This run uses the IHP SG13G2 PDK with a modified .lib file. The gates' delay, capacitance and power values were changed, so the results differ from those of the original IHP SG13G2. The other PDK files (.lef, .gds, wire RC) are unchanged.

$ cat src/rtl/divider_result_corrector.sv
// divider_result_corrector
//   Post-processing stage for the non-restoring signed divider. Takes the raw
//   quotient/remainder, whose signs are not normalised, together with the
//   original operands, and produces canonical results satisfying
//   N = Q*D + R with |R| < |D|.
//   Default build: truncating division, R is zero or has the sign of N.
//   Optional macro DIVCORR_FLOOR_EN: floored division, R is zero or has the sign of D.
//   The divide-by-zero output is the same in both builds.
//
// Ports
//   CLK, SRST           clock, synchronous active-high reset
//   CE                  clock enable; all state holds while low
//   in_valid, in_ready  input handshake (one transaction in flight, no buffering)
//   QUOT_IN, REM_IN     raw divider quotient / remainder
//   NUM_IN, DEN_IN      original numerator / denominator
//   ERR_IN              divider divide-by-zero flag
//   out_valid, out_ready output handshake
//   QUOT_OUT, REM_OUT   corrected quotient / remainder (held while stalled)
//   err_out             divide-by-zero or correction-limit fault
module divider_result_corrector #(
  parameter int WORD_WIDTH = 10
) (
  input  logic                  CLK,
  input  logic                  SRST,
  input  logic                  CE,
  input  logic                  in_valid,
  output logic                  in_ready,
  input  logic [WORD_WIDTH-1:0] QUOT_IN,
  input  logic [WORD_WIDTH-1:0] REM_IN,
  input  logic [WORD_WIDTH-1:0] NUM_IN,
  input  logic [WORD_WIDTH-1:0] DEN_IN,
  input  logic                  ERR_IN,
  output logic                  out_valid,
  input  logic                  out_ready,
  output logic [WORD_WIDTH-1:0] QUOT_OUT,
  output logic [WORD_WIDTH-1:0] REM_OUT,
  output logic                  err_out
);

  localparam int IW = WORD_WIDTH + 1;

  typedef enum logic [1:0] {S_IDLE, S_CHECK, S_ADJ, S_OUT} state_t;

  state_t                state_q;
  logic [IW-1:0]         q_q, r_q, d_q;
  logic [1:0]            adj_cnt_q;
  logic                  fix_up_q, fix_dn_q;
  logic                  in_ready_q, out_valid_q, err_q;
  logic [WORD_WIDTH-1:0] quot_q, rem_q;
  logic                  fix_up_d, fix_dn_d;
  logic                  r_nz, r_neg, d_neg;
`ifndef DIVCORR_FLOOR_EN
  // Only the numerator's sign takes part in the correction decision.
  logic                  n_neg_q;
`endif

  function automatic logic [IW-1:0] sext(input logic [WORD_WIDTH-1:0] x);
    return {x[WORD_WIDTH-1], x};
  endfunction

  always_comb begin
    r_nz  = (r_q != '0);
    r_neg = r_q[IW-1];
    d_neg = d_q[IW-1];
`ifdef DIVCORR_FLOOR_EN
    fix_up_d = (r_q == d_q);
    fix_dn_d = r_nz && (r_neg != d_neg);
`else
    fix_up_d = (r_nz && (r_neg != n_neg_q) && (r_neg == d_neg)) || (r_q == d_q);
    fix_dn_d = (r_nz && (r_neg != n_neg_q) && (r_neg != d_neg)) || (r_q == (-d_q));
`endif
  end

  always_ff @(posedge CLK) begin
    if (SRST) begin
      state_q     <= S_IDLE;
      q_q         <= '0;
      r_q         <= '0;
      d_q         <= '0;
`ifndef DIVCORR_FLOOR_EN
      n_neg_q     <= 1'b0;
`endif
      adj_cnt_q   <= '0;
      fix_up_q    <= 1'b0;
      fix_dn_q    <= 1'b0;
      in_ready_q  <= 1'b0;
      out_valid_q <= 1'b0;
      err_q       <= 1'b0;
      quot_q      <= '0;
      rem_q       <= '0;
    end else if (CE) begin
      case (state_q)
        S_IDLE: begin
          in_ready_q <= 1'b1;
          if (in_valid && in_ready_q) begin
            in_ready_q <= 1'b0;
            adj_cnt_q  <= '0;
            d_q        <= sext(DEN_IN);
`ifndef DIVCORR_FLOOR_EN
            n_neg_q    <= NUM_IN[WORD_WIDTH-1];
`endif
            if (ERR_IN) begin
              q_q         <= '1;
              r_q         <= sext(NUM_IN);
              quot_q      <= '1;
              rem_q       <= NUM_IN;
              err_q       <= 1'b1;
              out_valid_q <= 1'b1;
              state_q     <= S_OUT;
            end else begin
              q_q     <= sext(QUOT_IN);
              r_q     <= sext(REM_IN);
              err_q   <= 1'b0;
              state_q <= S_CHECK;
            end
          end
        end
        S_CHECK: begin
          fix_up_q <= fix_up_d;
          fix_dn_q <= fix_dn_d;
          if (!fix_up_d && !fix_dn_d) begin
            quot_q      <= q_q[WORD_WIDTH-1:0];
            rem_q       <= r_q[WORD_WIDTH-1:0];
            out_valid_q <= 1'b1;
            state_q     <= S_OUT;
          end else if (adj_cnt_q == 2'd2) begin
            // A consistent raw result never needs a third adjust.
            quot_q      <= q_q[WORD_WIDTH-1:0];
            rem_q       <= r_q[WORD_WIDTH-1:0];
            err_q       <= 1'b1;
            out_valid_q <= 1'b1;
            state_q     <= S_OUT;
          end else begin
            state_q <= S_ADJ;
          end
        end
        S_ADJ: begin
          if (fix_up_q) begin
            q_q <= q_q + 1'b1;
            r_q <= r_q - d_q;
          end else if (fix_dn_q) begin
            q_q <= q_q - 1'b1;
            r_q <= r_q + d_q;
          end
          adj_cnt_q <= adj_cnt_q + 2'd1;
          state_q   <= S_CHECK;
        end
        S_OUT: begin
          if (out_ready) begin
            out_valid_q <= 1'b0;
            in_ready_q  <= 1'b1;
            state_q     <= S_IDLE;
          end
        end
        default: state_q <= S_IDLE;
      endcase
    end
  end

  assign in_ready  = in_ready_q;
  assign out_valid = out_valid_q;
  assign QUOT_OUT  = quot_q;
  assign REM_OUT   = rem_q;
  assign err_out   = err_q;

endmodule

$ cat config.mk
export PLATFORM = ihp-sg13g2
export DESIGN_NAME = divider_result_corrector
export DESIGN_NICKNAME = d
export VERILOG_FILES = /design/src/rtl/divider_result_corrector.sv
export SDC_FILE = /design/constraint.sdc
export NUM_CORES = 1
export LEC_CHECK = 0
export ABC_AREA = 1
export BUFFER_PORTS_ARGS = -buffer_cell sg13g2_buf_2
export CORE_MARGIN = 24
export CORE_UTILIZATION = 63
export DETAILED_ROUTE_END_ITERATION = 10
export HOLD_SLACK_MARGIN = 0.03
export LIB_FILES = /design/modified/sg13g2_stdcell_typ_1p20V_25C.lib
export PLACE_DENSITY_LB_ADDON = 0.15
export SYNTH_ARGS = -nofsm -noshare
export SYNTH_HDL_FRONTEND = slang
export SYNTH_SLANG_ARGS = --single-unit
export TNS_END_PERCENT = 20
$ cat constraint.sdc
create_clock -name CLK -period 3.9 [get_ports CLK]
set_clock_uncertainty 0.05 [all_clocks]
set_input_delay 0.78 -clock CLK [delete_from_list [all_inputs] [get_ports CLK]]
set_output_delay 0.78 -clock CLK [all_outputs]
set_load 0.005 [all_outputs]
$ cat ihp-sg13g2_excerpts/config.mk
# From ihp-sg13g2/config.mk (excerpt)
# A value set with ?= is a default, which the design's own settings replace.
export DONT_USE_CELLS += \
sg13g2_lgcp_1 \
sg13g2_sighold \
sg13g2_slgcp_1 \
sg13g2_dfrbp_2
export IO_PLACER_V ?= Metal2
export IO_PLACER_H ?= Metal3
export MIN_ROUTING_LAYER    ?= Metal2
export MAX_ROUTING_LAYER    ?= Metal5
$ cat ihp-sg13g2_excerpts/tech.lef
# From ihp-sg13g2/lef/sg13g2_tech.lef (excerpt)
LAYER Metal2
  TYPE ROUTING ;
  DIRECTION VERTICAL ;
  PITCH 0.48 ;
  WIDTH 0.20 ;
END Metal2
LAYER Metal3
  TYPE ROUTING ;
  DIRECTION HORIZONTAL ;
  PITCH 0.42 ;
  WIDTH 0.20 ;
END Metal3
LAYER Metal4
  TYPE ROUTING ;
  DIRECTION VERTICAL ;
  PITCH 0.48 ;
  WIDTH 0.20 ;
END Metal4
LAYER Metal5
  TYPE ROUTING ;
  DIRECTION HORIZONTAL ;
  PITCH 0.42 ;
  WIDTH 0.20 ;
END Metal5
# From ihp-sg13g2/lef/sg13g2_stdcell.lef (excerpt)
SITE CoreSite
  CLASS CORE ;
  SIZE 0.48 BY 3.78 ;
END CoreSite
$ cat ihp-sg13g2_excerpts/setRC.tcl
# From ihp-sg13g2/setRC.tcl (excerpt)
# kohm/um and pF/um, for estimates until the routed wires are extracted.
set_layer_rc -layer Metal2 -resistance 2.53519E-03 -capacitance 1.69121E-04
set_layer_rc -layer Metal3 -resistance 1.54329E-03 -capacitance 1.82832E-04
set_layer_rc -layer Metal4 -resistance 6.31424E-04 -capacitance 1.66454E-04
set_layer_rc -layer Metal5 -resistance 6.84051E-04 -capacitance 8.57431E-05
set_wire_rc -signal -resistance 2.07259E-03 -capacitance 1.73072E-04
set_wire_rc -clock -resistance 2.48603E-03 -capacitance 1.44812E-04
$ cat ihp-sg13g2_excerpts/modified/cells.lib
/* Modified .lib (not the original IHP SG13G2 values) */
/* Excerpt of the modified library that the flow read. It holds, for a selection of cell families,
   the type with the most total area after synthesis (run 1). Some cells of the worst setup path
   after layout (run 1) are included. Delay tables are given for some arcs of that path, cut to the
   rows and columns near its slews and loads. Of an arc's conditions, only those that set its delay
   on the path are kept. The other tables are samples, cut to their first index points. Everything
   else is left out. */
/* /design/modified/sg13g2_stdcell_typ_1p20V_25C.lib (modified) */
library (sg13g2_stdcell_typ_1p20V_25C) {
  delay_model : table_lookup;
  capacitive_load_unit (1,pf);
  leakage_power_unit : "1pW";
  time_unit : "1ns";
  voltage_unit : "1V";
  input_threshold_pct_fall : 50;
  input_threshold_pct_rise : 50;
  nom_voltage : 1.2;
  output_threshold_pct_fall : 50;
  output_threshold_pct_rise : 50;
  slew_lower_threshold_pct_fall : 20;
  slew_lower_threshold_pct_rise : 20;
  slew_upper_threshold_pct_fall : 80;
  slew_upper_threshold_pct_rise : 80;
  power_lut_template (POWER_7x7ds1) {
    variable_1 : input_transition_time;
    variable_2 : total_output_net_capacitance;
  }
  lu_table_template (TIMING_DELAY_7x7ds1) {
    variable_1 : input_net_transition;
    variable_2 : total_output_net_capacitance;
  }
  power_lut_template (passive_POWER_7x1ds1) {
    variable_1 : input_transition_time;
  }
  cell (sg13g2_a21oi_1) {
    area : 9.072;
    cell_leakage_power : 67.5414;
    pin (Y) {
      direction : "output";
      function : "!((A1*A2)+B1)";
    }
    pin (A1) {
      direction : "input";
      capacitance : 0.00298378;
    }
    pin (A2) {
      direction : "input";
      capacitance : 0.003019;
    }
    pin (B1) {
      direction : "input";
      capacitance : 0.00284951;
    }
  }
  cell (sg13g2_a21oi_2) {
    area : 14.5152;
    pin (Y) {
      direction : "output";
      function : "!((A1*A2)+B1)";
      timing () {
        related_pin : "B1";
        timing_sense : negative_unate;
        timing_type : combinational;
        when : "(A1 * !A2)";
        cell_fall (TIMING_DELAY_7x7ds1) {
          index_1 ("0.0966, 0.174");
          index_2 ("0.001, 0.0468");
          values ( \
            "0.0528796, 0.160784", \
            "0.0667238, 0.206872" \
          );
        }
      }
    }
    pin (A1) {
      direction : "input";
      capacitance : 0.00575491;
    }
    pin (A2) {
      direction : "input";
      capacitance : 0.00601948;
    }
    pin (B1) {
      direction : "input";
      capacitance : 0.00558371;
    }
  }
  cell (sg13g2_and3_1) {
    area : 12.7008;
    cell_leakage_power : 67.4645;
    pin (X) {
      direction : "output";
      function : "(A*B*C)";
      timing () {
        related_pin : "A";
        timing_sense : positive_unate;
        timing_type : combinational;
        cell_rise (TIMING_DELAY_7x7ds1) {
          index_1 ("0.0186, 0.0966");
          index_2 ("0.001, 0.0234");
          values ( \
            "0.0925974, 0.170473", \
            "0.125351, 0.203753" \
          );
        }
      }
    }
    pin (A) {
      direction : "input";
      capacitance : 0.00286536;
    }
    pin (B) {
      direction : "input";
      capacitance : 0.00284128;
    }
    pin (C) {
      direction : "input";
      capacitance : 0.0028504;
    }
  }
  cell (sg13g2_buf_1) {
    area : 7.2576;
    cell_leakage_power : 60.6744;
    pin (X) {
      direction : "output";
      function : "A";
      timing () {
        related_pin : "A";
        timing_sense : positive_unate;
        timing_type : combinational;
        cell_fall (TIMING_DELAY_7x7ds1) {
          index_1 ("0.0186, 0.0966, 0.174");
          index_2 ("0.0234, 0.039");
          values ( \
            "0.133785, 0.17704", \
            "0.176249, 0.219585", \
            "0.202695, 0.246167" \
          );
        }
      }
    }
    pin (A) {
      direction : "input";
      capacitance : 0.00215022;
    }
  }
  cell (sg13g2_dfrbpq_1) {
    area : 48.9888;
    cell_leakage_power : 377.782;
    pin (Q) {
      direction : "output";
      function : "IQ";
      timing () {
        related_pin : "CLK";
        timing_sense : non_unate;
        timing_type : rising_edge;
        cell_fall (TIMING_DELAY_7x7ds1) {
          index_1 ("0.0186, 0.0966");
          index_2 ("0.001, 0.0234, 0.039");
          values ( \
            "0.21137, 0.286492, 0.333911", \
            "0.262895, 0.338189, 0.385796" \
          );
        }
      }
    }
    pin (CLK) {
      direction : "input";
      capacitance : 0.00271429;
      internal_power () {
        rise_power (passive_POWER_7x1ds1) {
          index_1 ("0.0186, 0.0966, 0.174");
          values ( \
            "0.0125934, 0.012153, 0.0121831" \
          );
        }
      }
    }
    pin (D) {
      direction : "input";
      capacitance : 0.00139123;
    }
    pin (RESET_B) {
      direction : "input";
      capacitance : 0.00498493;
    }
    ff (IQ,IQN) {
      clear : "RESET_B'";
      clocked_on : "CLK";
      next_state : "D";
    }
  }
  cell (sg13g2_inv_1) {
    area : 5.4432;
    cell_leakage_power : 52.2927;
    pin (Y) {
      direction : "output";
      function : "!(A)";
    }
    pin (A) {
      direction : "input";
      capacitance : 0.00255203;
    }
  }
  cell (sg13g2_inv_4) {
    area : 10.8864;
    pin (Y) {
      direction : "output";
      function : "!(A)";
      timing () {
        related_pin : "A";
        timing_sense : negative_unate;
        timing_type : combinational;
        cell_rise (TIMING_DELAY_7x7ds1) {
          index_1 ("0.0186, 0.0966");
          index_2 ("0.001, 0.0936");
          values ( \
            "0.020052, 0.101292", \
            "0.0372792, 0.152189" \
          );
        }
      }
    }
    pin (A) {
      direction : "input";
      capacitance : 0.00998678;
    }
  }
  cell (sg13g2_mux2_1) {
    area : 18.144;
    cell_leakage_power : 177.364;
    pin (X) {
      direction : "output";
      function : "(!S*A0)+(S*A1)";
      timing () {
        related_pin : "A0";
        timing_sense : positive_unate;
        timing_type : combinational;
        cell_rise (TIMING_DELAY_7x7ds1) {
          index_1 ("0.0186, 0.0966");
          index_2 ("0.001, 0.0234");
          values ( \
            "0.0777625, 0.147273", \
            "0.112718, 0.182556" \
          );
        }
      }
    }
    pin (A0) {
      direction : "input";
      capacitance : 0.0030308;
    }
    pin (A1) {
      direction : "input";
      capacitance : 0.00314422;
    }
    pin (S) {
      direction : "input";
      capacitance : 0.00550484;
    }
  }
  cell (sg13g2_nand2_1) {
    area : 7.2576;
    cell_leakage_power : 42.2477;
    pin (Y) {
      direction : "output";
      function : "!(A*B)";
    }
    pin (A) {
      direction : "input";
      capacitance : 0.00271277;
    }
    pin (B) {
      direction : "input";
      capacitance : 0.00279943;
    }
  }
  cell (sg13g2_nand2_2) {
    area : 10.8864;
    pin (Y) {
      direction : "output";
      function : "!(A*B)";
      timing () {
        related_pin : "A";
        timing_sense : negative_unate;
        timing_type : combinational;
        cell_fall (TIMING_DELAY_7x7ds1) {
          index_1 ("0.0966, 0.174");
          index_2 ("0.001, 0.0468");
          values ( \
            "0.0773761, 0.270117", \
            "0.0961304, 0.32729" \
          );
        }
      }
    }
    pin (A) {
      direction : "input";
      capacitance : 0.00525612;
    }
    pin (B) {
      direction : "input";
      capacitance : 0.00537034;
    }
  }
  cell (sg13g2_nor2_1) {
    area : 7.2576;
    cell_leakage_power : 41.4618;
    pin (Y) {
      direction : "output";
      function : "!(A+B)";
      internal_power () {
        related_pin : "B";
        rise_power (POWER_7x7ds1) {
          index_1 ("0.0186, 0.0966");
          index_2 ("0.001, 0.0234, 0.039");
          values ( \
            "0.00272673, 0.00323673, 0.0032398", \
            "0.0026249, 0.00292754, 0.0029709" \
          );
        }
      }
    }
    pin (A) {
      direction : "input";
      capacitance : 0.00340556;
    }
    pin (B) {
      direction : "input";
      capacitance : 0.00326935;
    }
  }
  cell (sg13g2_nor4_2) {
    area : 21.7728;
    pin (Y) {
      direction : "output";
      function : "!(A+B+C+D)";
      timing () {
        related_pin : "B";
        timing_sense : negative_unate;
        timing_type : combinational;
        cell_rise (TIMING_DELAY_7x7ds1) {
          index_1 ("0.0966, 0.174");
          index_2 ("0.001, 0.0468");
          values ( \
            "0.143631, 0.44462", \
            "0.16163, 0.467765" \
          );
        }
      }
    }
    pin (A) {
      direction : "input";
      capacitance : 0.00644995;
    }
    pin (B) {
      direction : "input";
      capacitance : 0.00640322;
    }
    pin (C) {
      direction : "input";
      capacitance : 0.00635271;
    }
    pin (D) {
      direction : "input";
      capacitance : 0.00619805;
    }
  }
  cell (sg13g2_o21ai_1) {
    area : 9.072;
    cell_leakage_power : 59.5208;
    pin (Y) {
      direction : "output";
      function : "!((A1+A2)*B1)";
      timing () {
        related_pin : "A2";
        timing_sense : negative_unate;
        timing_type : combinational;
        cell_rise (TIMING_DELAY_7x7ds1) {
          index_1 ("0.0186, 0.0966, 0.174");
          index_2 ("0.001, 0.0234, 0.039");
          values ( \
            "0.0538051, 0.199055, 0.297837", \
            "0.0808656, 0.231833, 0.330939", \
            "0.0998586, 0.263851, 0.36336" \
          );
        }
      }
      internal_power () {
        related_pin : "B1";
        rise_power (POWER_7x7ds1) {
          index_1 ("0.0186, 0.0966");
          index_2 ("0.001, 0.0234, 0.039");
          values ( \
            "0.00141543, 0.00184466, 0.00183829", \
            "0.00128725, 0.0016474, 0.00167997" \
          );
        }
      }
    }
    pin (A1) {
      direction : "input";
      capacitance : 0.00300068;
    }
    pin (A2) {
      direction : "input";
      capacitance : 0.00297313;
    }
    pin (B1) {
      direction : "input";
      capacitance : 0.00285657;
    }
  }
  cell (sg13g2_or3_1) {
    area : 12.7008;
    cell_leakage_power : 60.9615;
    pin (X) {
      direction : "output";
      function : "(A+B+C)";
      timing () {
        related_pin : "A";
        timing_sense : positive_unate;
        timing_type : combinational;
        cell_rise (TIMING_DELAY_7x7ds1) {
          index_1 ("0.0186, 0.0966, 0.174");
          index_2 ("0.001, 0.0234, 0.039");
          values ( \
            "0.065202, 0.133519, 0.177666", \
            "0.106496, 0.175212, 0.219318", \
            "0.134571, 0.20439, 0.248458" \
          );
        }
      }
    }
    pin (A) {
      direction : "input";
      capacitance : 0.00230886;
    }
    pin (B) {
      direction : "input";
      capacitance : 0.00224959;
    }
    pin (C) {
      direction : "input";
      capacitance : 0.00213874;
    }
  }
  cell (sg13g2_tiehi) {
    area : 7.2576;
    cell_leakage_power : 40.0656;
    pin (L_HI) {
      direction : "output";
      function : "1";
    }
  }
  cell (sg13g2_xnor2_1) {
    area : 14.5152;
    cell_leakage_power : 107.122;
    pin (Y) {
      direction : "output";
      function : "!(A^B)";
      timing () {
        related_pin : "B";
        timing_sense : positive_unate;
        timing_type : combinational;
        when : "A";
        cell_fall (TIMING_DELAY_7x7ds1) {
          index_1 ("0.0966, 0.174, 0.3294");
          index_2 ("0.001, 0.0234");
          values ( \
            "0.142422, 0.270741", \
            "0.170905, 0.300808", \
            "0.21174, 0.345259" \
          );
        }
      }
    }
    pin (A) {
      direction : "input";
      capacitance : 0.00618397;
    }
    pin (B) {
      direction : "input";
      capacitance : 0.00559714;
    }
  }
}
(results with the modified .lib)
Use of the excerpt's cells after synthesis (run 1):

Instances and area
* dfrbpq_1: number 61, area of all instances 2988.3 µm²
* o21ai_1: number 116, area of all instances 1052.4 µm²
* nor2_1: number 112, area of all instances 812.9 µm²
* a21oi_1: number 62, area of all instances 562.5 µm²
* inv_1: number 78, area of all instances 424.6 µm²
* a21oi_2: number 21, area of all instances 304.8 µm²
* nand2_1: number 33, area of all instances 239.5 µm²
* buf_1: number 24, area of all instances 174.2 µm²
* xnor2_1: number 8, area of all instances 116.1 µm²
* mux2_1: number 3, area of all instances 54.4 µm²
* nand2_2: number 3, area of all instances 32.7 µm²
* and3_1: number 2, area of all instances 25.4 µm²
* inv_4: number 2, area of all instances 21.8 µm²
* nor4_2: number 1, area of all instances 21.8 µm²
* or3_1: number 1, area of all instances 12.7 µm²
* tiehi: number 1, area of all instances 7.3 µm²
* other types (15): number 87, area of all instances 919.8 µm²
* all cells: number 615, area of all instances 7771.0 µm²

Slew, load and delay along the final worst setup path (run 1):

Loads are pin plus wire capacitance. Wire resistance can move a delay away from a plain table lookup.

* path type: register to register
* launch clock arrival: 0.4092 ns

Arcs
* dfrbpq_1: timing arc CLK->Q, edges rise->fall, wire delay to the input 0.0000 ns, slew at the input 0.0411 ns, fanout 4, load 0.0205 pF, arc delay 0.2914 ns
* nor2_2: timing arc B->Y, edges fall->rise, wire delay to the input 0.0003 ns, slew at the input 0.0966 ns, fanout 4, load 0.0175 pF, arc delay 0.1217 ns
* nand3_1: timing arc A->Y, edges rise->fall, wire delay to the input 0.0002 ns, slew at the input 0.1058 ns, fanout 2, load 0.0145 pF, arc delay 0.2572 ns
* nor2_2: timing arc B->Y, edges fall->rise, wire delay to the input 0.0001 ns, slew at the input 0.2338 ns, fanout 2, load 0.0124 pF, arc delay 0.1352 ns
* nand2_2: timing arc A->Y, edges rise->fall, wire delay to the input 0.0001 ns, slew at the input 0.1103 ns, fanout 2, load 0.0144 pF, arc delay 0.1389 ns
* xnor2_1: timing arc B->Y, edges fall->fall, wire delay to the input 0.0001 ns, slew at the input 0.1059 ns, fanout 1, load 0.0071 pF, arc delay 0.1809 ns
* nor4_2: timing arc B->Y, edges fall->rise, wire delay to the input 0.0000 ns, slew at the input 0.1224 ns, fanout 1, load 0.0063 pF, arc delay 0.1848 ns
* nand3b_1: timing arc B->Y, edges rise->fall, wire delay to the input 0.0001 ns, slew at the input 0.1305 ns, fanout 1, load 0.0038 pF, arc delay 0.1707 ns
* o21ai_1: timing arc A2->Y, edges fall->rise, wire delay to the input 0.0000 ns, slew at the input 0.1101 ns, fanout 2, load 0.0174 pF, arc delay 0.1964 ns
* nor2_2: timing arc B->Y, edges rise->fall, wire delay to the input 0.0004 ns, slew at the input 0.1887 ns, fanout 1, load 0.0122 pF, arc delay 0.0906 ns
* inv_4: timing arc A->Y, edges fall->rise, wire delay to the input 0.0002 ns, slew at the input 0.0620 ns, fanout 3, load 0.0159 pF, arc delay 0.0457 ns
* a21oi_2: timing arc A1->Y, edges rise->fall, wire delay to the input 0.0001 ns, slew at the input 0.0364 ns, fanout 6, load 0.0272 pF, arc delay 0.1338 ns
* buf_1: timing arc A->X, edges fall->fall, wire delay to the input 0.0005 ns, slew at the input 0.1578 ns, fanout 8, load 0.0276 pF, arc delay 0.2086 ns
* buf_1: timing arc A->X, edges fall->fall, wire delay to the input 0.0002 ns, slew at the input 0.1146 ns, fanout 7, load 0.0361 pF, arc delay 0.2175 ns
* o21ai_1: timing arc A2->Y, edges fall->rise, wire delay to the input 0.0003 ns, slew at the input 0.1457 ns, fanout 1, load 0.0080 pF, arc delay 0.1422 ns
* a21oi_2: timing arc B1->Y, edges rise->fall, wire delay to the input 0.0001 ns, slew at the input 0.1153 ns, fanout 1, load 0.0036 pF, arc delay 0.0629 ns

* arrival: 2.9904 ns
* data required time: 4.0810 ns
* path slack: 1.0906 ns

(results with the modified .lib)
==> metrics.md, run 1 <==
| Metric | Value |
|---|---|
| Status | complete, but fails checks |
| Failing checks | fanout limit |
| Yosys top cell area share | 0.385 |
| Hold Crit Class | reg -> reg |
| CTS root buffer | buf_4 |
| Count of final setup violators | 0 |
| Critical path buffers and inverters | 3 |
| Synthesized instance count | 615 |
| Synth-to-Final Area Change | 18.5% |
| Syn_area_per_cell | 12.6 µm² |
| Seq. cell area | 0.00299 mm² |
| Fin crit period | 2.81 ns |
| Fmax | 356 MHz |
| Post-CTS Hold Buffers | 0 |
| Starting Density | 0.662 |
| Simple-Gate Fraction of Synth Area | 0.226 |
| Clock buffer count from CTS | 17 |
| CTS max path bufs | 2 |
| Post-synth top area cell | dfrbpq_1 |
| Vias in the first global route | 4,437 |
| Die X | 159 µm |
| Top post-synthesis cells by area | dfrbpq_1, o21ai_1, nor2_1 |
| Final GP Congestion | 0.551 |
| Fin cells | 770 |
| Setup TNS | 0 ns |
| Crit path max fanout | 8 |
| DRT Wirelength | 16,800 µm |
| Postcts setup bufs | 0 |
| Via count | 4,475 |
| Fillers | 545 |
| Gates resized, CTS repair | 0 |
| Cell Area, Synth | 0.00777 mm² |
| Global route total overflow | 0 |
| Number of cells on the critical path | 15 |
| Max transition margin | 0.853 |
| Worst hold stages | 2 |
| Later-pin clock latency in the skew report | 0.41 ns |
| Top cells by count, synth | o21ai_1, nor2_1, inv_1 |
| Clock sinks | 61 |
| Detail Route Antenna Nets | 0 |
| Core area | 0.0117 mm² |
| Largest net degree at the start of global routing | 17 |
| First-pass GRT wire length | 27,300 µm |
| Most used flip-flop cell after synthesis | dfrbpq_1 |
| Seq/Total Area, Yosys | 0.385 |
| Pre-antenna DRT Iters | 4 |
| R2R cell count | 15 |
| Cell Chain, Critical Path | nor2_2 > nand3_1 > nor2_2 > nand2_2 > xnor2_1 > nor4_2 > nand3b_1 > o21ai_1 > nor2_2 > inv_4 > a21oi_2 > buf_1 > buf_1 > o21ai_1 > a21oi_2 |
| Final cycle utilization of the critical path | 0.720 |
| YS warnings | 1 |
| Die area | 0.0253 mm² |
| CP delay by family, top | simple AND/OR/NAND/NOR gates |
| Slew of the pin with the lowest slew margin | 0.368 ns |
| Worst Setup Path Type | reg -> reg |
| CP endpoint kind | flip-flop |
| Worst VDD drop | 0.00597 V |
| GRT Util Overall | 0.0915 |
| # H-tree levels | 4 |
| Number of diodes | 0 |
| Share of layout cells above drive strength 1 | 0.156 |
| Compound-cell area share of the yosys netlist | 0.259 |
| Port Buffer Count | 68 |
| Startpoint Class | flip-flop |
| TritonCTS clock tree | done |
| Chip height | 159 µm |
| Avg WL per Cell | 21.9 µm |
| CTS clk-pin slew, worst paths | 0.04 ns |
| NumNets Final | 815 |
| DRC viols | 0 |
| Count leader, synth | o21ai_1 |
| Placed Instances | 750 |
| Vias/cell | 5.81 |
| RSZ-0062 raised after global routing | false |
| XOR/XNOR Fraction of Synth Area | 0.0224 |
| TAP cells | 0 |
| Slowest CP cell | dfrbpq_1 |
| Mux contribution to synthesized area | 0.00700 |
| Worst path arrival time | 2.99 ns |
| Yosys reg bits | 61 |
| Std-Cell Rows | 28 |
| Number of DRC markers in iteration 0 | 427 |
| Initial antenna violation count | 0 |
| Ports | 69 |
| DP HPWL | 13,800 µm |
| Slowest stage delay, CP | 0.29 ns |
| PwrDens | 212 mW/mm² |
| Synth unique cells | 31 |
| Final Hold Fails | 0 |
| Most frequent cell on the critical path | nor2_2 |
| Largest family of logic cells by synthesized area | compound AO/OA/AOI/OAI gates |
| Max-fanout violation count | 1 |
| Area occupied by multi-input gates | 0.00400 mm² |
| Pins Over Slew Limit | 0 |
| Worst Path Required | 4.08 ns |
| Leakage power | 133 nW |
| Max-cap viol count | 0 |
-- power breakdown --
| part | switching [mW] | internal, mW | total, mW |
|---|---|---|---|
| logic | 0.262 | 0.165 | 0.428 |
| registers | 0.0365 | 1.05 | 1.09 |
| clock network | 0.177 | 0.257 | 0.434 |
-- cell families after synthesis --
| group | count (synthesis) |
|---|---|
| mux | 3 |
| buf+inv | 116 |
| compound gates | 206 |
| simple gates | 216 |
| flops | 61 |
| xor+xnor | 12 |
| other cells | 1 |
-- per-stage QoR --
| stage | util | power [mW] | hold WS [ns] | area (µm²) | setup WS [ns] |
|---|---|---|---|---|---|
| after floorplan | - | 1.41 | 0.334 | 8210 | 1.74 |
| after global placement | 0.750 | 1.50 | 0.341 | 8800 | 1.14 |
| after detailed placement | 0.750 | 1.52 | 0.347 | 8800 | 1.02 |
| after CTS | 0.785 | 1.95 | 0.360 | 9210 | 1.08 |
| after global routing | 0.785 | 2.04 | 0.380 | 9210 | 0.864 |
| final | 0.785 | 1.95 | 0.367 | 9210 | 1.09 |
-- flip-flops by register name, indices dropped and copies added, names as in the netlist, 2 cells and up --
| name | count |
|---|---|
| r_q | 11 |
| d_q | 10 |
| state_q | 2 |
| q_q | 10 |
| adj_cnt_q | 2 |
| REM_OUT | 10 |
| QUOT_OUT | 10 |
-- worst register-to-register path, stage delays in order, from the launching register on --
cell and delay, ns:
dfrbpq_1 0.29, nor2_2 0.12, nand3_1 0.26, nor2_2 0.14
nand2_2 0.14, xnor2_1 0.18, nor4_2 0.18, nand3b_1 0.17
o21ai_1 0.20, nor2_2 0.09, inv_4 0.05, a21oi_2 0.13
buf_1 0.21, buf_1 0.22, o21ai_1 0.14, a21oi_2 0.06
-- metal layers --
layer / vias up / routed length [µm] / GRT usage
Metal2: 1990 / 8420 / 0.230
Metal1: 2320 / - / -
Metal5: - / 6 / 0
Metal3: 161 / 7680 / 0.145
Metal4: 4 / 740 / 0
-- path summary, 6_finish.rpt --
check | startpoint | end | slack [ns]
min reg2reg | out_valid$_SDFFE_PP0P_ | out_valid$_SDFFE_PP0P_ | 0.37
min | out_valid$_SDFFE_PP0P_ | out_valid$_SDFFE_PP0P_ | 0.37
max reg2reg | d_q[1]$_SDFFE_PP0P_ | REM_OUT[1]$_SDFFE_PP0P_ | 1.09
max | d_q[1]$_SDFFE_PP0P_ | REM_OUT[1]$_SDFFE_PP0P_ | 1.09
-- cells in the final DEF, fill, tap and decap left out --
| master | instances |
|---|---|
| buf_4 | 1 |
| nand4_1 | 3 |
| or3_1 | 1 |
| dfrbpq_1 | 61 |
| nand2_1 | 33 |
| nor2b_1 | 23 |
| nand2_2 | 3 |
| a221oi_1 | 4 |
| tiehi | 61 |
| inv_1 | 81 |
| nand2b_1 | 4 |
| nor2_2 | 5 |
| nand3b_1 | 3 |
| mux2_1 | 3 |
| buf_8 | 16 |
| inv_4 | 2 |
| a21oi_2 | 21 |
| and3_1 | 2 |
| nor4_2 | 1 |
| nor3_1 | 20 |
| nor4_1 | 3 |
| nand3_1 | 3 |
| o21ai_1 | 116 |
| inv_2 | 3 |
| a22oi_1 | 3 |
| xnor2_1 | 8 |
| buf_1 | 40 |
| a21oi_1 | 62 |
| xor2_1 | 4 |
| nor2_1 | 112 |
| buf_2 | 68 |
-- final cells by class --
type | count | share of cell area
flip-flops and latches | 61 | 0.324
clock buffers | 17 | 0.0426
tie cells | 61 | 0.0481
repair buffers | 108 | 0.0985
clock inverters | 3 | 0.00177
inverters | 83 | 0.0508
multi-input cells | 437 | 0.434
No activity file was read; power rests on OpenSTA's default activity.
==> run 2: changes to the inputs <==
--- a/config.mk
+++ b/config.mk
@@ -8,7 +8,7 @@
 export ABC_AREA = 1
 export BUFFER_PORTS_ARGS = -buffer_cell sg13g2_buf_2
 export CORE_MARGIN = 24
-export CORE_UTILIZATION = 63
+export CORE_UTILIZATION = 53
 export DETAILED_ROUTE_END_ITERATION = 10
 export HOLD_SLACK_MARGIN = 0.03
 export LIB_FILES = /design/modified/sg13g2_stdcell_typ_1p20V_25C.lib
==> constraint.sdc (replaced) <==
create_clock -name CLK -period 2.25 [get_ports CLK]
set_clock_uncertainty 0.05 [all_clocks]
set_input_delay 0.45 -clock CLK [delete_from_list [all_inputs] [get_ports CLK]]
set_output_delay 0.45 -clock CLK [all_outputs]
set_load 0.005 [all_outputs]
(results with the modified .lib)
==> metrics.md, run 2 (synthesis results as in run 1) <==
| Metric | Value |
|---|---|
| Die area | 0.0286 mm² (+13%) |
| Largest register FFs | 11 (unchanged) |
| Clock buffer count from CTS | 17 (unchanged) |
| Largest net degree at the start of global routing | 17 (unchanged) |
| Synth-to-Final Area Change | 28.6% |
| Worst Path Required | 2.44 ns (-1.64 ns) |
| Final cycle utilization of the critical path | 1.05 (+0.331) |
| # H-tree levels | 4 (unchanged) |
| WL Metal4 | 845 µm (+14%) |
| Most frequent cells in the layout | o21ai_1, nor2_1, buf_1, inv_1, buf_2 |
| Fmax | 423 MHz (+19%) |
| Std-Cell Rows | 31 (+11%) |
| Final GP Congestion | 0.531 (-3.6%) |
| Critical Path End | r_q[9]$_SDFFE_PP0P_ |
| Number of diodes | 0 (unchanged) |
| Pins Over Slew Limit | 0 (unchanged) |
| Largest Register | r_q |
| Seq pwr share | 0.540 (-0.018) |
| Final Hold Fails | 0 (unchanged) |
| Max-cap viol count | 0 (unchanged) |
| Pint | 2.63 mW (+78%) |
| DP HPWL | 14,500 µm (+4.5%) |
| Avg WL per Cell | 21.6 µm (-1.3%) |
| Status | complete, but fails checks |
| Switching Fraction | 0.247 (+0.00303) |
| Reg-to-reg endpoint | r_q[9]$_SDFFE_PP0P_ |
| Worst Setup SP | d_q[0]$_SDFFE_PP0P_ |
| Hold Slack | 0.227 ns (-0.140 ns) |
| Post-CTS Hold Buffers | 0 (unchanged) |
| Initial antenna violation count | 0 (unchanged) |
| Reg2reg start | d_q[0]$_SDFFE_PP0P_ |
| Hold Crit Class | in -> reg |
| Starting Density | 0.548 (-0.114) |
| Failing checks | fanout limit, setup timing |
| Setup TNS | -1.70 ns (-1.70 ns) |
| Worst Setup Path Type | reg -> reg |
| Setup WS pre-CTS | -0.157 ns (-1.18 ns) |
| CTS max path bufs | 2 (unchanged) |
| Clock sinks | 61 (unchanged) |
| Sw power | 860 µW (+81%) |
| Commonest non-fill, non-tap cell in the layout | o21ai_1 |
| Clock power frac | 0.219 (-0.003) |
| Port Buffer Count | 68 (unchanged) |
| Metal3 wire len | 8240 µm (+7.3%) |
| Total power | 3.49 mW (+78%) |
| Worst path arrival time | 2.56 ns (-0.43 ns) |
| TritonCTS clock tree | done |
| Chip height | 169 µm (+6.3%) |
| Share of layout cells above drive strength 1 | 0.188 (+0.0323) |
| Worst VDD drop | 0.00458 V (-23%) |
| DRT Wirelength | 18,200 µm (+8.3%) |
| Later-pin clock latency in the skew report | 0.42 ns (about the same) |
| NumNets Final | 890 (+9.2%) |
| Count of final setup violators | 24 (+24) |
| RSZ-0062 raised after global routing | true |
| Max-fanout violation count | 1 (unchanged) |
| Slew of the pin with the lowest slew margin | 0.293 ns (-0.0745 ns) |
| CTS clk-pin slew, worst paths | 0.04 ns (about the same) |
| First-pass GRT wire length | 28,600 µm (+5.1%) |
| Fin crit period | 2.37 ns (-0.444 ns) |
| Die X | 169 µm (+6.3%) |
| Pre-antenna DRT Iters | 4 (unchanged) |
| Via count | 4,683 (+4.6%) |
| Vias/cell | 5.54 (-4.6%) |
| Number of DRC markers in iteration 0 | 341 (-20%) |
| Reg-to-reg setup timing slack | -0.12 ns (-1.21 ns) |
| GRT Util Overall | 0.0866 (-0.00491) |
| Setup WS post-layout | -0.116 ns (-1.21 ns) |
| Combinational power share | 0.242 (+0.023) |
| Crit path max fanout | 2 (-6) |
| CP endpoint kind | flip-flop |
| Leakage power | 205 nW (+54%) |
| Detail Route Antenna Nets | 0 (unchanged) |
| WL Metal2 | 9160 µm (+8.8%) |
| Global route total overflow | 0 (unchanged) |
| Startpoint Class | flip-flop |
| PwrDens | 349 mW/mm² (+64%) |
| R2R cell count | 18 (+3) |
| Core area | 0.0142 mm² (+21%) |
| Max transition margin | 0.883 (+0.0297) |
| Fin cells | 845 (+9.7%) |
| Ports | 69 (unchanged) |
| CTS root buffer | buf_4 |
| Vias in the first global route | 4,668 (+5.2%) |
| DRC viols | 0 (unchanged) |
| Placed Instances | 809 (+7.9%) |
| TAP cells | 0 (unchanged) |
-- run 2: cell types whose count changed in the layout (fill, tap and decap cells not counted), sizes merged --
cell / previous run / this run
buf: 125 / 200
-- run 2: how the worst min path moves through the flow --
stage                                      start                     end  slack (ns)  cells past startpoint
after floorplan           out_valid$_SDFFE_PP0P_  out_valid$_SDFFE_PP0P_        0.33                      2
final                                  DEN_IN[3]     d_q[3]$_SDFFE_PP0P_        0.23                      3
after CTS                              DEN_IN[3]     d_q[3]$_SDFFE_PP0P_        0.22                      3
after global routing                   DEN_IN[3]     d_q[3]$_SDFFE_PP0P_        0.21                      3
after detailed placement  out_valid$_SDFFE_PP0P_  out_valid$_SDFFE_PP0P_        0.35                      2
after global placement    out_valid$_SDFFE_PP0P_  out_valid$_SDFFE_PP0P_        0.35                      2
-- run 2: through the flow --
step           instance area [µm²]   util
3_3_place_gp                  9280  0.655
3_5_place_dp                  9280  0.655
5_1_grt                      10000  0.705
4_1_cts                       9930  0.700
2_1_floorplan                 8210      -
6_report                     10000  0.705
-- run 2: cell type report --
| class | count | area [µm²] |
|---|---|---|
| fill | 738 | 4180 |
| multi-input combinational | 437 | 4060 |
| sequential | 61 | 3000 |
| timing repair buffer | 183 | 1620 |
| inverter | 83 | 470 |
| tie | 61 | 443 |
| clock buffer | 17 | 392 |
| clock inverter | 3 | 16.3 |
-- run 2: routing by layer --
layer   track usage  part of all wire  vias up
Metal4      0.00188             0.046        0
Metal3        0.145              0.45      122
Metal5            0                 0        -
Metal2        0.206              0.50     2089
Metal1            -                 -     2472
-- run 2: timing repair --
action,in CTS,in global routing
cloned,0,0
pin swaps,6,9
setup endpoints to repair,26,31
setup buffers,16,5
gates resized for setup,21,13
endpoints found under the hold margin,0,0
-- run 2: critical path, cell delays in order, from the launching register on --
cell	delay, ns
dfrbpq_2	0.28
buf_8	0.10
buf_1	0.09
inv_1	0.06
nor2_1	0.12
o21ai_1	0.09
o21ai_1	0.14
nor3_1	0.08
nor3_1	0.17
nor3_1	0.08
nor3_1	0.19
nor2_1	0.09
o21ai_1	0.10
nand3b_1	0.15
o21ai_1	0.08
o21ai_1	0.07
a21oi_1	0.11
nor2b_1	0.07
nor2_2	0.06
-- run 2: power groups by stage --
stage / Clock, mW / Sequential [mW] / Combinational (mW)
2_1_floorplan: 0 / 1.89 / 0.554
3_3_place_gp: 0 / 1.90 / 0.769
3_5_place_dp: 0 / 1.90 / 0.785
4_1_cts: 0.773 / 1.88 / 0.812
5_1_grt: 0.826 / 1.89 / 0.937
6_report: 0.763 / 1.88 / 0.842
==> run 3: changes to the inputs <==
--- a/config.mk
+++ b/config.mk
@@ -13,6 +13,7 @@
 export HOLD_SLACK_MARGIN = 0.03
 export LIB_FILES = /design/modified/sg13g2_stdcell_typ_1p20V_25C.lib
 export PLACE_DENSITY_LB_ADDON = 0.15
+export REMOVE_ABC_BUFFERS = 1
 export SYNTH_ARGS = -nofsm -noshare
 export SYNTH_HDL_FRONTEND = slang
 export SYNTH_SLANG_ARGS = --single-unit
(results with the modified .lib)
==> metrics.md, run 3 (synthesis results as in run 1) <==
| Metric | Value |
|---|---|
| Port Buffer Count | 68 (unchanged) |
| Ports | 69 (unchanged) |
| Most frequent cell on the critical path | nor2_2 |
| Fin crit period | 2.43 ns (+0.0649 ns) |
| Synth-to-Final Area Change | 28.5% (about the same) |
| Std-Cell Rows | 31 (unchanged) |
| CTS max path bufs | 2 (unchanged) |
| Worst Setup Path Type | reg -> reg |
| Leakage power | 202 nW (-1.2%) |
| Max-fanout violation count | 1 (unchanged) |
| GRT Util Overall | 0.0860 (-0.000620) |
| Fin cells | 846 (+0.12%) |
| Largest register FFs | 11 (unchanged) |
| Hold Crit Class | in -> reg |
| Max transition margin | 0.894 (+0.0107) |
| Setup WS post-layout | -0.181 ns (-0.0649 ns) |
| Worst path arrival time | 2.63 ns (+0.07 ns) |
| Clock buffer count from CTS | 17 (unchanged) |
| Avg WL per Cell | 21.1 µm (-2.3%) |
| Largest Register | r_q |
| DRC viols | 0 (unchanged) |
| Core area | 0.0142 mm² (unchanged) |
| Post-DP Area | 0.00936 mm² (+0.82%) |
| CTS root buffer | buf_4 |
| Final cycle utilization of the critical path | 1.08 (+0.0288) |
| Cell Chain, Critical Path | nor2_2 > nand3_1 > nor2_2 > nand2_2 > xnor2_1 > nor4_2 > nand3b_1 > o21ai_1 > nor2_2 > inv_4 > a21oi_2 > buf_8 > buf_8 > o21ai_1 > a21oi_2 |
| Later-pin clock latency in the skew report | 0.41 ns (about the same) |
| # H-tree levels | 4 (unchanged) |
| Failing checks | fanout limit, setup timing |
| Commonest non-fill, non-tap cell in the layout | o21ai_1 |
| Crit path max fanout | 8 (+6) |
| First-pass GRT wire length | 28,300 µm (-1.2%) |
| Die X | 169 µm (unchanged) |
| Largest net degree at the start of global routing | 17 (unchanged) |
| TritonCTS clock tree | done |
| Number of DRC markers in iteration 0 | 298 (-13%) |
| Slowest stage delay, CP | 0.27 ns (about the same) |
| Worst Path Required | 2.45 ns (about the same) |
| Count of final setup violators | 25 (+4.2%) |
| Detail Route Antenna Nets | 0 (unchanged) |
| Number of diodes | 0 (unchanged) |
| Global route total overflow | 0 (unchanged) |
| Status | complete, but fails checks |
| PwrDens | 349 mW/mm² (about the same) |
| Placed Instances | 811 (+0.25%) |
| Final Hold Fails | 0 (unchanged) |
| Final core utilization | 0.705 (about the same) |
| CTS clk-pin slew, worst paths | 0.04 ns (about the same) |
| TAP cells | 0 (unchanged) |
| DRT Wirelength | 17,800 µm (-2.2%) |
| Vias/cell | 5.60 (+1.1%) |
| Die area | 0.0286 mm² (unchanged) |
| Finished Cell Area | 0.00999 mm² (about the same) |
| Share of layout cells above drive strength 1 | 0.187 (-0.00140) |
| Setup WS pre-CTS | -0.239 ns (-0.0827 ns) |
| Clock sinks | 61 (unchanged) |
| Critical path buffers and inverters | 3 (unchanged) |
| Initial antenna violation count | 0 (unchanged) |
| Pins Over Slew Limit | 0 (unchanged) |
| Most frequent cells in the layout | o21ai_1, nor2_1, buf_1, inv_1, buf_2 |
| Pre-antenna DRT Iters | 4 (unchanged) |
| Post-CTS Hold Buffers | 0 (unchanged) |
| DP HPWL | 14,200 µm (-1.6%) |
| Total power | 3.48 mW (-0.11%) |
| Startpoint Class | flip-flop |
| CP endpoint kind | flip-flop |
| Worst VDD drop | 0.00425 V (-7.3%) |
| Chip height | 169 µm (unchanged) |
| Starting Density | 0.548 (unchanged) |
| Slew of the pin with the lowest slew margin | 0.267 ns (-0.0269 ns) |
| NumNets Final | 891 (+0.11%) |
| RSZ-0062 raised after global routing | true |
| Fmax | 411 MHz (-2.7%) |
| Vias in the first global route | 4,497 (-3.7%) |
| Max-cap viol count | 0 (unchanged) |
| Slowest CP cell | dfrbpq_2 |
| CP delay by family, top | simple AND/OR/NAND/NOR gates |
| Via count | 4,739 (+1.2%) |
| Final GP Congestion | 0.522 (-1.8%) |
-- run 3: cell type report --
class,count,area (µm²)
Fill cell,747,4190
Multi-Input combinational cell,437,4080
Sequential cell,61,3000
Timing Repair Buffer,184,1600
Inverter,83,468
Tie cell,61,443
Clock buffer,17,392
Clock inverter,3,16.3
-- run 3: routing by layer --
| metal | track usage | vias to the layer above | part of all wire | wire length, µm |
|---|---|---|---|---|
| Metal5 | 0 | - | 0.0021 | 37 |
| Metal2 | 0.221 | 2079 | 0.51 | 9110 |
| Metal3 | 0.132 | 183 | 0.43 | 7660 |
| Metal1 | - | 2474 | - | - |
| Metal4 | 0.000628 | 3 | 0.058 | 1030 |
-- run 3: where the power goes --
group | switching, mW | total [mW] | internal [mW]
Clock | 0.305 | 0.751 | 0.446
Combinational | 0.496 | 0.851 | 0.355
Sequential | 0.0513 | 1.88 | 1.83
-- run 3: stage by stage --
step / setup TNS, ns / hold slack [ns]
after detailed placement: -3.37 / 0.350
after global placement: -2.01 / 0.345
after CTS: -3.36 / 0.201
after global routing: -7.76 / 0.182
after floorplan: -11.06 / 0.334
final: -3.32 / 0.226
-- run 3: final timing paths --
path | end | depth (start not counted) | slack [ns] | from
max | REM_OUT[1]$_SDFFE_PP0P_ | 15 | -0.18 | d_q[1]$_SDFFE_PP0P_
min | d_q[2]$_SDFFE_PP0P_ | 3 | 0.23 | DEN_IN[2]
max reg2reg | REM_OUT[1]$_SDFFE_PP0P_ | 15 | -0.18 | d_q[1]$_SDFFE_PP0P_
min reg2reg | out_valid$_SDFFE_PP0P_ | 2 | 0.37 | out_valid$_SDFFE_PP0P_
-- run 3: worst reg2reg max path, stage delays in order, from the launching register on --
cell and delay [ns]:
dfrbpq_2 0.27, nor2_2 0.07, nand3_1 0.19, nor2_2 0.11
nand2_2 0.13, xnor2_1 0.19, nor4_2 0.21, nand3b_1 0.19
o21ai_1 0.18, nor2_2 0.08, inv_4 0.04, a21oi_2 0.11
buf_8 0.16, buf_8 0.12, o21ai_1 0.11, a21oi_2 0.06
-- run 3: timing repair --
| item | 4_1_cts | 5_1_grt |
|---|---|---|
| gates resized for setup | 14 | 17 |
| setup buffers | 8 | 10 |
| pin swaps | 9 | 13 |
| endpoints found under the setup margin | 26 | 32 |
| endpoints found under the hold margin | 0 | 0 |
